--- src/rtl/dm_lsu_bus_if.sv ---
`default_nettype none
// +--------------------------------------------------------------------------+
// | dm_lsu_bus_if : registered load/store unit bridging MEM stage to OBI bus |
// | Optional macro DM_LSU_MISALIGNED_SPLIT_EN enables misaligned splitting.  |
// | Rev 1.0                                                                  |
// +--------------------------------------------------------------------------+
module dm_lsu_bus_if #(
  parameter int ADDR_WIDTH = 32,
  parameter int BUS_WIDTH  = 32
) (
  input  logic                   clk,
  input  logic                   rst_n,
  input  logic                   lsu_valid_i,
  output logic                   lsu_ready_o,
  input  logic                   lsu_we_i,
  input  logic [2:0]             lsu_funct3_i,
  input  logic [ADDR_WIDTH-1:0]  lsu_addr_i,
  input  logic [31:0]            lsu_wdata_i,
  output logic [31:0]            lsu_rdata_o,
  output logic                   lsu_done_o,
  output logic                   lsu_misaligned_o,
  output logic                   lsu_bus_err_o,
  output logic                   data_req_o,
  input  logic                   data_gnt_i,
  output logic [ADDR_WIDTH-1:0]  data_addr_o,
  output logic                   data_we_o,
  output logic [BUS_WIDTH/8-1:0] data_be_o,
  output logic [BUS_WIDTH-1:0]   data_wdata_o,
  input  logic                   data_rvalid_i,
  input  logic [BUS_WIDTH-1:0]   data_rdata_i,
  input  logic                   data_err_i
);
  localparam int BYTES = BUS_WIDTH / 8;
  localparam int OFF   = $clog2(BYTES);

  typedef enum logic [2:0] {
    S_IDLE  = 3'd0,
    S_REQ   = 3'd1,
    S_RESP  = 3'd2,
    S_ERR   = 3'd3,
    S_DONE  = 3'd4,
    S_REQ2  = 3'd5,
    S_RESP2 = 3'd6
  } state_t;

  state_t           r_state;
  logic [2:0]       r_funct3;
  logic             r_we;
  logic [OFF-1:0]   r_off;

  logic [1:0]              w_size;
  logic [3:0]              w_sizeMask;
  logic [OFF-1:0]          w_off;
  logic [ADDR_WIDTH-1:0]   w_alignedAddr;
  logic [BUS_WIDTH-1:0]    w_wdataRepl;
  logic [BYTES-1:0]        w_beLow;
  logic [BUS_WIDTH-1:0]    w_wdataLow;
  logic [2*BUS_WIDTH-1:0]  w_rdataWide;
  logic                    w_respLast;
  logic                    w_respErr;
  logic [31:0]             w_loadWord;
  logic [31:0]             w_loadExt;

  // size code: 0=byte, 1=half, 2=word (unused funct3 codes fall back to word)
  assign w_size        = (lsu_funct3_i[1:0] == 2'b00) ? 2'd0 :
                         (lsu_funct3_i[1:0] == 2'b01) ? 2'd1 : 2'd2;
  assign w_sizeMask    = (w_size == 2'd0) ? 4'h1 : (w_size == 2'd1) ? 4'h3 : 4'hF;
  assign w_off         = lsu_addr_i[OFF-1:0];
  assign w_alignedAddr = {lsu_addr_i[ADDR_WIDTH-1:OFF], {OFF{1'b0}}};
  assign w_wdataRepl   = {(BUS_WIDTH/32){lsu_wdata_i}};

`ifdef DM_LSU_MISALIGNED_SPLIT_EN
  logic [OFF+1:0]          w_nBytes;
  logic [OFF+1:0]          w_endByte;
  logic                    w_cross;
  logic [2*BYTES-1:0]      w_beWide;
  logic [2*BUS_WIDTH-1:0]  w_wdataWide;
  logic [ADDR_WIDTH-1:0]   r_addr2;
  logic [BYTES-1:0]        r_be2;
  logic [BUS_WIDTH-1:0]    r_wdata2;
  logic [BUS_WIDTH-1:0]    r_rdLow;
  logic                    r_split;
  logic                    r_err;

  // Lanes shifted past the top of the bus word spill into the following word.
  assign w_nBytes    = (OFF+2)'(1) << w_size;
  assign w_endByte   = (OFF+2)'(w_off) + w_nBytes;
  assign w_cross     = w_endByte > (OFF+2)'(BYTES);
  assign w_beWide    = (2*BYTES)'(w_sizeMask) << w_off;
  assign w_wdataWide = (2*BUS_WIDTH)'(w_wdataRepl) << {w_off, 3'b000};
  assign w_beLow     = w_beWide[BYTES-1:0];
  assign w_wdataLow  = w_wdataWide[BUS_WIDTH-1:0];
  assign w_rdataWide = (r_state == S_RESP2) ? {data_rdata_i, r_rdLow}
                                            : (2*BUS_WIDTH)'(data_rdata_i);
  assign w_respLast  = data_rvalid_i && (((r_state == S_RESP) && !r_split) || (r_state == S_RESP2));
  assign w_respErr   = data_err_i || ((r_state == S_RESP2) && r_err);
`else
  logic w_misaligned;

  assign w_misaligned = ((w_size == 2'd1) && lsu_addr_i[0]) ||
                        ((w_size == 2'd2) && (lsu_addr_i[1:0] != 2'b00));
  assign w_beLow      = BYTES'(w_sizeMask) << w_off;
  assign w_wdataLow   = w_wdataRepl << {w_off, 3'b000};
  assign w_rdataWide  = (2*BUS_WIDTH)'(data_rdata_i);
  assign w_respLast   = data_rvalid_i && (r_state == S_RESP);
  assign w_respErr    = data_err_i;
`endif

  assign w_loadWord = 32'(w_rdataWide >> {r_off, 3'b000});

  always_comb begin
    w_loadExt = w_loadWord;
    case (r_funct3)
      3'b000:  w_loadExt = {{24{w_loadWord[7]}}, w_loadWord[7:0]};
      3'b001:  w_loadExt = {{16{w_loadWord[15]}}, w_loadWord[15:0]};
      3'b100:  w_loadExt = {24'h0, w_loadWord[7:0]};
      3'b101:  w_loadExt = {16'h0, w_loadWord[15:0]};
      default: w_loadExt = w_loadWord;
    endcase
  end

  always_ff @(posedge clk or negedge rst_n) begin
    if (!rst_n) begin
      r_state          <= S_IDLE;
      r_funct3         <= 3'b000;
      r_we             <= 1'b0;
      r_off            <= '0;
      lsu_ready_o      <= 1'b1;
      lsu_rdata_o      <= '0;
      lsu_done_o       <= 1'b0;
      lsu_misaligned_o <= 1'b0;
      lsu_bus_err_o    <= 1'b0;
      data_req_o       <= 1'b0;
      data_addr_o      <= '0;
      data_we_o        <= 1'b0;
      data_be_o        <= '0;
      data_wdata_o     <= '0;
`ifdef DM_LSU_MISALIGNED_SPLIT_EN
      r_addr2          <= '0;
      r_be2            <= '0;
      r_wdata2         <= '0;
      r_rdLow          <= '0;
      r_split          <= 1'b0;
      r_err            <= 1'b0;
`endif
    end else begin
      if (w_respLast) begin
        if (!r_we) lsu_rdata_o <= w_loadExt;
        lsu_bus_err_o <= w_respErr;
        lsu_done_o    <= 1'b1;
      end

      case (r_state)
        S_IDLE: begin
          if (lsu_valid_i) begin
            lsu_ready_o  <= 1'b0;
            r_funct3     <= lsu_funct3_i;
            r_we         <= lsu_we_i;
            r_off        <= w_off;
            data_addr_o  <= w_alignedAddr;
            data_we_o    <= lsu_we_i;
            data_be_o    <= w_beLow;
            data_wdata_o <= w_wdataLow;
`ifdef DM_LSU_MISALIGNED_SPLIT_EN
            r_split      <= w_cross;
            r_addr2      <= w_alignedAddr + ADDR_WIDTH'(BYTES);
            r_be2        <= w_beWide[2*BYTES-1:BYTES];
            r_wdata2     <= w_wdataWide[2*BUS_WIDTH-1:BUS_WIDTH];
            r_err        <= 1'b0;
            data_req_o   <= 1'b1;
            r_state      <= S_REQ;
`else
            data_req_o   <= !w_misaligned;
            r_state      <= w_misaligned ? S_ERR : S_REQ;
`endif
          end
        end
        S_REQ: begin
          if (data_gnt_i) begin
            data_req_o <= 1'b0;
            r_state    <= S_RESP;
          end
        end
        S_RESP: begin
          if (data_rvalid_i) begin
`ifdef DM_LSU_MISALIGNED_SPLIT_EN
            if (r_split) begin
              r_rdLow      <= data_rdata_i;
              r_err        <= data_err_i;
              data_addr_o  <= r_addr2;
              data_be_o    <= r_be2;
              data_wdata_o <= r_wdata2;
              data_req_o   <= 1'b1;
              r_state      <= S_REQ2;
            end else begin
              r_state      <= S_DONE;
            end
`else
            r_state <= S_DONE;
`endif
          end
        end
`ifdef DM_LSU_MISALIGNED_SPLIT_EN
        S_REQ2: begin
          if (data_gnt_i) begin
            data_req_o <= 1'b0;
            r_state    <= S_RESP2;
          end
        end
        S_RESP2: begin
          if (data_rvalid_i) r_state <= S_DONE;
        end
`endif
        S_ERR: begin
          lsu_done_o       <= 1'b1;
          lsu_misaligned_o <= 1'b1;
          r_state          <= S_DONE;
        end
        S_DONE: begin
          lsu_done_o       <= 1'b0;
          lsu_misaligned_o <= 1'b0;
          lsu_bus_err_o    <= 1'b0;
          lsu_ready_o      <= 1'b1;
          r_state          <= S_IDLE;
        end
        default: r_state <= S_IDLE;
      endcase
    end
  end

endmodule
`default_nettype wire
--- config.mk ---
export PLATFORM = ihp-sg13g2
export DESIGN_NAME = dm_lsu_bus_if
export DESIGN_NICKNAME = d
export VERILOG_FILES = /design/src/rtl/dm_lsu_bus_if.sv
export SDC_FILE = /design/constraint.sdc
export NUM_CORES = 1
export LEC_CHECK = 0
export ABC_AREA = 0
export BUFFER_PORTS_ARGS = -buffer_cell sg13g2_buf_4
export CAP_MARGIN = 5
export CORE_MARGIN = 25
export CORE_UTILIZATION = 48
export CTS_CLUSTER_SIZE = 5
export DETAILED_ROUTE_END_ITERATION = 8
export PLACE_DENSITY = 0.88
export SYNTH_ARGS = -nofsm -noshare
export SYNTH_HDL_FRONTEND = slang
export SYNTH_SLANG_ARGS = --single-unit
--- constraint.sdc ---
create_clock -name clk -period 1.7 [get_ports clk]
set_clock_uncertainty 0.2 [all_clocks]
set_input_delay 0.34 -clock clk [delete_from_list [all_inputs] [get_ports clk]]
set_output_delay 0.34 -clock clk [all_outputs]
set_load 0.05 [all_outputs]
==> flow_summary.ini, run 1 <==
[status]
status = complete, but fails checks
violations = max-fanout violations

[critical_path]
cp_max_fo = 8
path_buf_inv = 5
cp.arrival_ns = 1.51
startpoint_type = input port
slowest_stage = dlygate4sd3_1
crit_path_cell_trace = dlygate4sd3_1 > buf_4 > nand3b_1 > buf_4 > buf_2 > buf_1 > mux2_1
crit_family = buffers and inverters
r2r_start = r_state[0]
path_common_cell = buf_4
timing.rr.end = lsu_rdata_o[25]
crit_type = in2reg
crit_path_end_kind = flip-flop
slowest_delay_ns = 0.37
reg2reg_depth = 7
r2r_setup_slack_ns = 0.22
required_ns = 1.67

[floorplan]
start_util_pct = 49.81
num_tap_cells = 0
num_io_pins = 212
die_w_um = 194.3
fp.dieH_um = 194.3
dieArea_um2 = 37760
num_rows = 37
core_area_um2 = 20070

[pwr]
p_per_area_nw_per_um2 = 947.2
leakagePower_nw = 510.1
irDropWorstVdd_mv = 7.026

[logic_synthesis]
synthXorXnorAreaFrac_pct = 0
synth_compound_area_share_pct = 10.48
yosys_register_bits = 112
muxShareOfSynthArea_pct = 15.99
syn_avg_cell_area_um2 = 19.34
synth_ff_type = dfrbpq_1
netlist_instances = 517
netlist-cell-type-count = 28
synth_comb_area_leader = multiplexers
synthTopCellsByArea = dfrbpq_1 55%, mux2_1 16%, o21ai_1 3.8%
synth-simple-area-share_pct = 14.14
syn_area_um2 = 9997
synth_top_area_share_pct = 54.89
seq_area_frac_synth_pct = 54.89
synth_top_cell_by_area = dfrbpq_1
ys_warn_count = 1

[min_path]
min_to = data_wdata_o[1]
hold_path_class = in2reg
worstHoldStart = lsu_wdata_i[1]
min_path_cells = 3

[sta]
fmax_mhz = 650.8
slew_viol_final = 0
tns_ns = 0
slew_headroom_pct = 85.85
fin_ws_ns = 0.1633
setup_viol = 0
drv_fanout = 1
finalCriticalPeriod_ns = 1.537
rsz0062_at_grt = false
post-route-period-util_pct = 90.39
tightest_slew_ns = 0.3548
finalHoldViolCount = 0

[clock_tree]
clock_latency_ns = 0.30
cts_tree = done
numClockSinks = 112
cts_buffer_depth = 2
cts_max_level = 4
clock-root-buffer = buf_8
clk_pin_slew_ns = 0.03
cts_buffers = 17

[detailed_routing]
vias = 4791
postRouteAntennaNets = 0
totalWireLength_mm = 26.53
drt-metal2-wl_mm = 13.04
viasPerCell = 6.072
metal3WireLength_mm = 12.34
wl_per_cell_um = 33.62
drc = 0
first_pass_iters = 5
drt_iter0_drc = 275
top_layer = Metal4
wl_metal4_mm = 1.150

[global_routing]
grt_remaining_overflow = 0
grt_pass1_vias = 4993
track_usage_pct = 9.213
antenna_found_initial = 0
grt_pass1_wl_mm = 37.99
grt_max_degree = 17

[layout]
utilization_pct = 70.73
num_antenna_cells = 0
drive_above_1_share_pct = 30.93
syn2layout_area_growth_pct = 42.01
nNetsFinal = 897
final_cells = 789

[place]
place_ws_ns = 0.1313
port_buffers = 209
globalplace.congestion = 0.5854
dpl.cell_count = 762
post-dp-hpwl_mm = 22.21

[flow_run]
cap_violations = 0
tightest hold or removal path: stages:
cell and delay [ns]:
buf_4 0.06, nand2_1 0.04, o21ai_1 0.05
where the power goes:
part           switching, mW  internal (mW)
combinational           3.25           2.29
sequential             0.525           5.23
clock                  0.744           1.41
total                   4.52           8.93
cell families (layout without fill, tap and decap cells):
group	count (synthesis)	after routing
and+or+nand+nor	157	157
muxes	87	87
buffers and inverters	55	326
other	1	2
DFF	112	112
AOI/OAI and AO/OA	105	105
cell usage after synthesis, drive strengths merged (6+ instances only):
cell type and n:
a21oi 24, or3 12, nand2 52, inv 14
nor2b 10, buf 41, nand3 7, o21ai 42
dfrbpq 112, nor3 20, a21o 12, nor2 10
nand3b 8, mux2 86, nand2b 6, and2 20
or2 10, a22oi 26
how the worst max path moves through the flow:
stage,from,to,slack [ns],cells past startpoint
after floorplan,data_rvalid_i,lsu_rdata_o[23],0.27,6
after global placement,data_rvalid_i,lsu_rdata_o[25],0.19,8
final,lsu_valid_i,data_addr_o[18],0.16,7
after global routing,r_state[0],lsu_rdata_o[25],0.07,7
after detailed placement,data_rvalid_i,lsu_rdata_o[22],0.13,7
after CTS,r_state[0],lsu_rdata_o[22],0.25,6
flip-flops by register name, summed over array words and instances, names as in the netlist:
name,cells
lsu_bus_err_o,1
lsu_ready_o,1
r_off,2
lsu_rdata_o,32
data_wdata_o,32
r_state,3
r_funct3,3
lsu_misaligned_o,1
data_addr_o,30
lsu_done_o,1
r_we,1
data_be_o,4
data_req_o,1
stage by stage:
stage | instance area, um2 | total power, mW | hold slack, ns
final | 14200 | 13.45 | 0.03461
after global routing | 14200 | 13.97 | 0.0004181
after CTS | 14030 | 13.50 | 0.009235
after detailed placement | 13290 | 11.33 | 0.07850
after global placement | 13280 | 11.17 | 0.07624
after floorplan | 10000 | 9.121 | 0.1181
placed cells by master (no fill, tap or decap), types with 14 or more instances in the layout:
cell type,n
a21oi_1,24
a22oi_1,26
and2_1,20
buf_1,61
buf_16,16
buf_4,210
dfrbpq_1,112
inv_1,14
mux2_1,86
nand2_1,52
nor3_1,19
o21ai_1,42
cell type report:
class	count	area, um2
Clock buffer	17	749.3
Fill cell	852	5875
Inverter	14	76.20
Multi-Input combinational cell	349	4061
Sequential cell	112	5487
Tie cell	2	14.52
Timing Repair Buffer	295	3810
per-layer routing:
| layer | track usage, % | vias to the layer above |
|---|---|---|
| Metal1 | - | 2449 |
| Metal2 | 22.40 | 2174 |
| Metal3 | 14.95 | 168 |
| Metal4 | 0.3349 | 0 |
| Metal5 | 0 | - |
timing repair:
item,4_1_cts,5_1_grt
endpoints found under the setup margin,0,0
hold buffers,0,10
setup buffers,0,0
hold endpoints to repair,0,10
gates resized for setup,0,0
(Power assumes the default switching activity.)
==> inputs of run 2 (changes only) <==
--- a/config.mk
+++ b/config.mk
@@ -12,7 +12,7 @@
 export CORE_UTILIZATION = 48
 export CTS_CLUSTER_SIZE = 5
 export DETAILED_ROUTE_END_ITERATION = 8
-export PLACE_DENSITY = 0.88
+export PLACE_DENSITY_LB_ADDON = 0.15
 export SYNTH_ARGS = -nofsm -noshare
 export SYNTH_HDL_FRONTEND = slang
 export SYNTH_SLANG_ARGS = --single-unit
==> flow_summary.ini, run 2 (same netlist as run 1, synthesis figures left out) <==
[critical_path]
slowest_stage = a21oi_1
path_buf_inv = 1
cp.arrival_ns = 1.44
crit_family = compound AO/OA/AOI/OAI gates
crit_path_cell_trace = nand2b_2 > or3_1 > buf_1 > a21oi_1 > a22oi_1
r2r_start = r_state[0]
startpoint_type = flip-flop
timing.rr.end = lsu_rdata_o[13]
crit_type = reg2reg
r2r_setup_slack_ns = 0.22
crit_path_end_kind = flip-flop
cp_max_fo = 8
required_ns = 1.66
reg2reg_depth = 5
slowest_delay_ns = 0.28

[floorplan]
num_rows = 37
fp.dieH_um = 194.3
core_area_um2 = 20070
num_io_pins = 212
dieArea_um2 = 37760
num_tap_cells = 0
die_w_um = 194.3
start_util_pct = 49.81

[min_path]
hold_path_class = in2reg
worstHoldStart = lsu_wdata_i[2]
min_to = data_wdata_o[2]
min_path_cells = 3

[pwr]
leakagePower_nw = 509.9
p_per_area_nw_per_um2 = 948.6
irDropWorstVdd_mv = 11.80

[layout]
final_common_cell = buf_4
drive_above_1_share_pct = 30.52
multi_input_area_um2 = 4061
top_regs = data_wdata_o x32, lsu_rdata_o x32, data_addr_o x30
num-fill-cells = 896
nNetsFinal = 891
syn2layout_area_growth_pct = 40.71
num_antenna_cells = 0
final_cell_mix = 211 x buf_4, 112 x dfrbpq_1, 86 x mux2_1
regArea_um2 = 5487

[sta]
rsz0062_at_grt = false
slew_viol_final = 0
fmax_mhz = 676.9
setup_viol = 0
post-route-period-util_pct = 86.90
finalCriticalPeriod_ns = 1.477
drv_fanout = 1
tns_ns = 0
slew_headroom_pct = 86.27
fin_ws_ns = 0.2227
finalHoldViolCount = 0
tightest_slew_ns = 0.3442

[detailed_routing]
viasPerCell = 5.990
totalWireLength_mm = 25.39
first_pass_iters = 4
drt_iter0_drc = 262
vias = 4690
wl_per_cell_um = 32.42
postRouteAntennaNets = 0
drc = 0

[clock_tree]
numClockSinks = 112
clock-root-buffer = buf_8
clock_latency_ns = 0.30
cts_buffer_depth = 2
cts_hold_buf = 0
cts_tree = done
cts.repair.resized = 0
cts_max_level = 4
cts_buffers = 17
cts_setup_buffers = 0
clk_pin_slew_ns = 0.03

[global_routing]
track_usage_pct = 9.095
grt_pass1_wl_mm = 37.63
grt_pass1_vias = 5007
grt_remaining_overflow = 0
grt_max_degree = 17
antenna_found_initial = 0

[place]
port_buffers = 209
place_ws_ns = 0.1430
post-dp-hpwl_mm = 21.56
globalplace.congestion = 0.5639

[status]
violations = max-fanout violations
status = complete, but fails checks

[flow_run]
cap_violations = 0
## run 2: cell count changes in the layout (fill, tap and decap cells not counted), sizes merged
cell         before  now
dlygate4sd3      10    4
## run 2: where the power goes
group,switching (mW),internal (mW)
logic,3.21,2.27
clock network,0.733,1.41
registers,0.494,5.23
## run 2: worst register-to-register path: cells and delay by family (launching register included)
family	cells	stage delay, ns
compound gates	2	0.43
simple gates	2	0.34
flops	1	0.22
buf+inv	1	0.14
## run 2: how the worst max path moves through the flow
stage	start	endpoint	slack, ns	depth (start not counted)
after detailed placement	data_rvalid_i	lsu_rdata_o[23]	0.14	6
after floorplan	data_rvalid_i	lsu_rdata_o[23]	0.27	6
final	r_state[0]	lsu_rdata_o[13]	0.22	5
after CTS	r_state[0]	lsu_rdata_o[13]	0.23	5
after global routing	r_state[0]	lsu_rdata_o[13]	0.12	5
after global placement	data_rvalid_i	lsu_rdata_o[19]	0.17	6
## run 2: metal layers
layer	global-route usage, %	vias to the layer above	wire (um)	share of wire [%]
Metal2	22.04	2184	13180	52
Metal4	0	0	390	1.5
Metal1	-	2437	-	-
Metal3	15.08	69	11820	47
Metal5	0	-	0	0
## run 2: layout make-up
type                       instances  share of cell area (%)
sequential                       112                   39.00
multi-input combinational        349                   28.87
timing repair buffer             289                   26.16
clock buffer                      17                   5.327
inverter                          14                  0.5417
tie                                2                  0.1032
## run 2: per-stage QoR
stage | hold slack, ns | cells | power, mW | utilization, % | area [um2]
3_3_place_gp | 0.07492 | 762 | 11.18 | 66.02 | 13250
4_1_cts | 0.004742 | 779 | 13.45 | 69.76 | 14000
2_1_floorplan | 0.1181 | 518 | 9.121 | - | 10000
3_5_place_dp | 0.08057 | 762 | 11.28 | 66.02 | 13250
6_report | 0.02542 | 783 | 13.34 | 70.08 | 14070
5_1_grt | 0.00007461 | 783 | 13.92 | 70.08 | 14070
==> inputs of run 3 (changes only) <==
--- a/config.mk
+++ b/config.mk
@@ -8,8 +8,11 @@
 export ABC_AREA = 0
 export BUFFER_PORTS_ARGS = -buffer_cell sg13g2_buf_4
 export CAP_MARGIN = 5
+export CELL_PAD_IN_SITES_DETAIL_PLACEMENT = 2
+export CELL_PAD_IN_SITES_GLOBAL_PLACEMENT = 2
 export CORE_MARGIN = 25
-export CORE_UTILIZATION = 48
+export CORE_UTILIZATION = 34
+export CTS_BUF_LIST = sg13g2_buf_4 sg13g2_buf_8
 export CTS_CLUSTER_SIZE = 5
 export DETAILED_ROUTE_END_ITERATION = 8
 export PLACE_DENSITY_LB_ADDON = 0.15
==> flow_summary.ini, run 3 (same netlist as run 1, synthesis figures left out) <==
[clock_tree]
cts_setup_buffers = 0
numClockSinks = 112
clock_latency_ns = 0.24
clk_pin_slew_ns = 0.03
clock-root-buffer = buf_8
cts.repair.resized = 0
cts_buffer_depth = 2
cts_max_level = 4
cts_buffers = 17
cts_hold_buf = 0
cts_tree = done

[sta]
rsz0062_at_grt = false
slew_viol_final = 0
setup_viol = 0
finalHoldViolCount = 0
fmax_mhz = 677.6
slew_headroom_pct = 84.58
tns_ns = 0
finalCriticalPeriod_ns = 1.476
tightest_slew_ns = 0.3867
post-route-period-util_pct = 86.81
drv_fanout = 1

[global_routing]
grt_max_degree = 17
track_usage_pct = 7.824
antenna_found_initial = 0
grt_pass1_wl_mm = 41.88
grt_remaining_overflow = 0
grt_pass1_vias = 5267

[detailed_routing]
drt_iter0_drc = 217
vias = 4683
totalWireLength_mm = 28.92
drt-metal2-wl_mm = 16.19
wl_metal4_um = 252
first_pass_iters = 6
viasPerCell = 6.027
postRouteAntennaNets = 0
drc = 0
metal3WireLength_mm = 12.47
wl_per_cell_um = 37.22

[pwr]
leakagePower_nw = 1015
p_int_mw = 8.238
power_mw = 12.63
p_switching_mw = 4.386
power_frac_seq_pct = 45.6
pwr-share-clk_pct = 10.6
comb_power_share_pct = 43.8
netSwitchingFraction_pct = 34.74
p_per_area_nw_per_um2 = 920.9
irDropWorstVdd_mv = 9.698

[floorplan]
num_rows = 44
start_util_pct = 35.18
core_area_um2 = 28420
num_io_pins = 212
fp.dieH_um = 221.5
die_w_um = 221.5
dieArea_um2 = 49050
num_tap_cells = 0

[layout]
final_common_cell = buf_4
top_regs = data_wdata_o x32, lsu_rdata_o x32, data_addr_o x30
final_cell_mix = 211 x buf_4, 112 x dfrbpq_1, 86 x mux2_1
syn2layout_area_growth_pct = 37.13
nNetsFinal = 885
num_antenna_cells = 0
final_cells = 777
final_area_um2 = 13710
drive_above_1_share_pct = 31.66

[critical_path]
r2r_setup_slack_ns = 0.22
required_ns = 1.61
reg2reg_depth = 6
endpoint = lsu_rdata_o[11]
crit_start = r_off[1]
timing.rr.end = lsu_rdata_o[11]
startpoint_type = flip-flop
cp_max_fo = 7
r2r_start = r_off[1]
crit_type = reg2reg
cp.arrival_ns = 1.38
crit_path_end_kind = flip-flop

[place]
placed_area_um2 = 13310
dpl.cell_count = 760
port_buffers = 209
globalplace.congestion = 0.5741
post-dp-hpwl_mm = 24.80

[status]
status = complete, but fails checks
violations = max-fanout violations

[flow_run]
cap_violations = 0

[min_path]
hold_path_class = in2reg
## run 3: changes by cell type in the layout (fill, tap and decap cells not counted), sizes merged
| cell | before | now |
|---|---|---|
| buf | 302 | 300 |
| dlygate4sd3 | 4 | 0 |
## run 3: worst min-delay path by stage
| stage | startpoint | to | slack, ns | cells after the start |
|---|---|---|---|---|
| 4_1_cts | lsu_valid_i | lsu_ready_o | 0.07 | 3 |
| 2_1_floorplan | r_funct3[2] | r_funct3[2] | 0.12 | 1 |
| 6_report | lsu_wdata_i[7] | data_wdata_o[7] | 0.08 | 3 |
| 3_5_place_dp | data_wdata_o[6] | data_wdata_o[6] | 0.08 | 2 |
| 3_3_place_gp | data_wdata_o[21] | data_wdata_o[21] | 0.08 | 2 |
| 5_1_grt | lsu_addr_i[13] | data_addr_o[13] | 0.06 | 2 |
## run 3: layout make-up
type,count,area [um2]
Fill cell,1745,14710
Clock buffer,17,401.0
Inverter,14,76.20
Sequential cell,112,5487
Multi-Input combinational cell,349,4061
Tie cell,2,14.52
Timing Repair Buffer,283,3671
## run 3: worst max-delay path, cell delays in order, from the launching register on
cell      delay, ns
dfrbpq_1       0.23
buf_1          0.17
mux2_1         0.21
mux2_1         0.15
a21oi_1        0.09
buf_1          0.19
a22oi_1        0.10
## run 3: per-layer routing
layer   vias up  GRT usage, %  part of all wire (%)
Metal1     2424             -                     -
Metal2     2218         20.05                    56
Metal3       41         12.10                    43
Metal4        0             0                  0.87
Metal5        -             0                     0
## run 3: through the flow
step                      hold WS, ns  util [%]  setup WS (ns)
after floorplan                0.1181         -         0.2686
after detailed placement      0.08316     46.83         0.1194
final                         0.08494     48.24         0.2242
after global routing          0.05723     48.24         0.1284
after CTS                     0.06521     48.24         0.2071
after global placement        0.07684     46.83         0.1755
## run 3: power by group through the flow
stage	logic [mW]	clock network [mW]	registers [mW]
2_1_floorplan	1.77	0	7.35
3_3_place_gp	5.53	0	5.78
3_5_place_dp	5.62	0	5.81
4_1_cts	5.63	1.38	5.79
5_1_grt	5.89	1.46	5.87
6_report	5.53	1.34	5.76
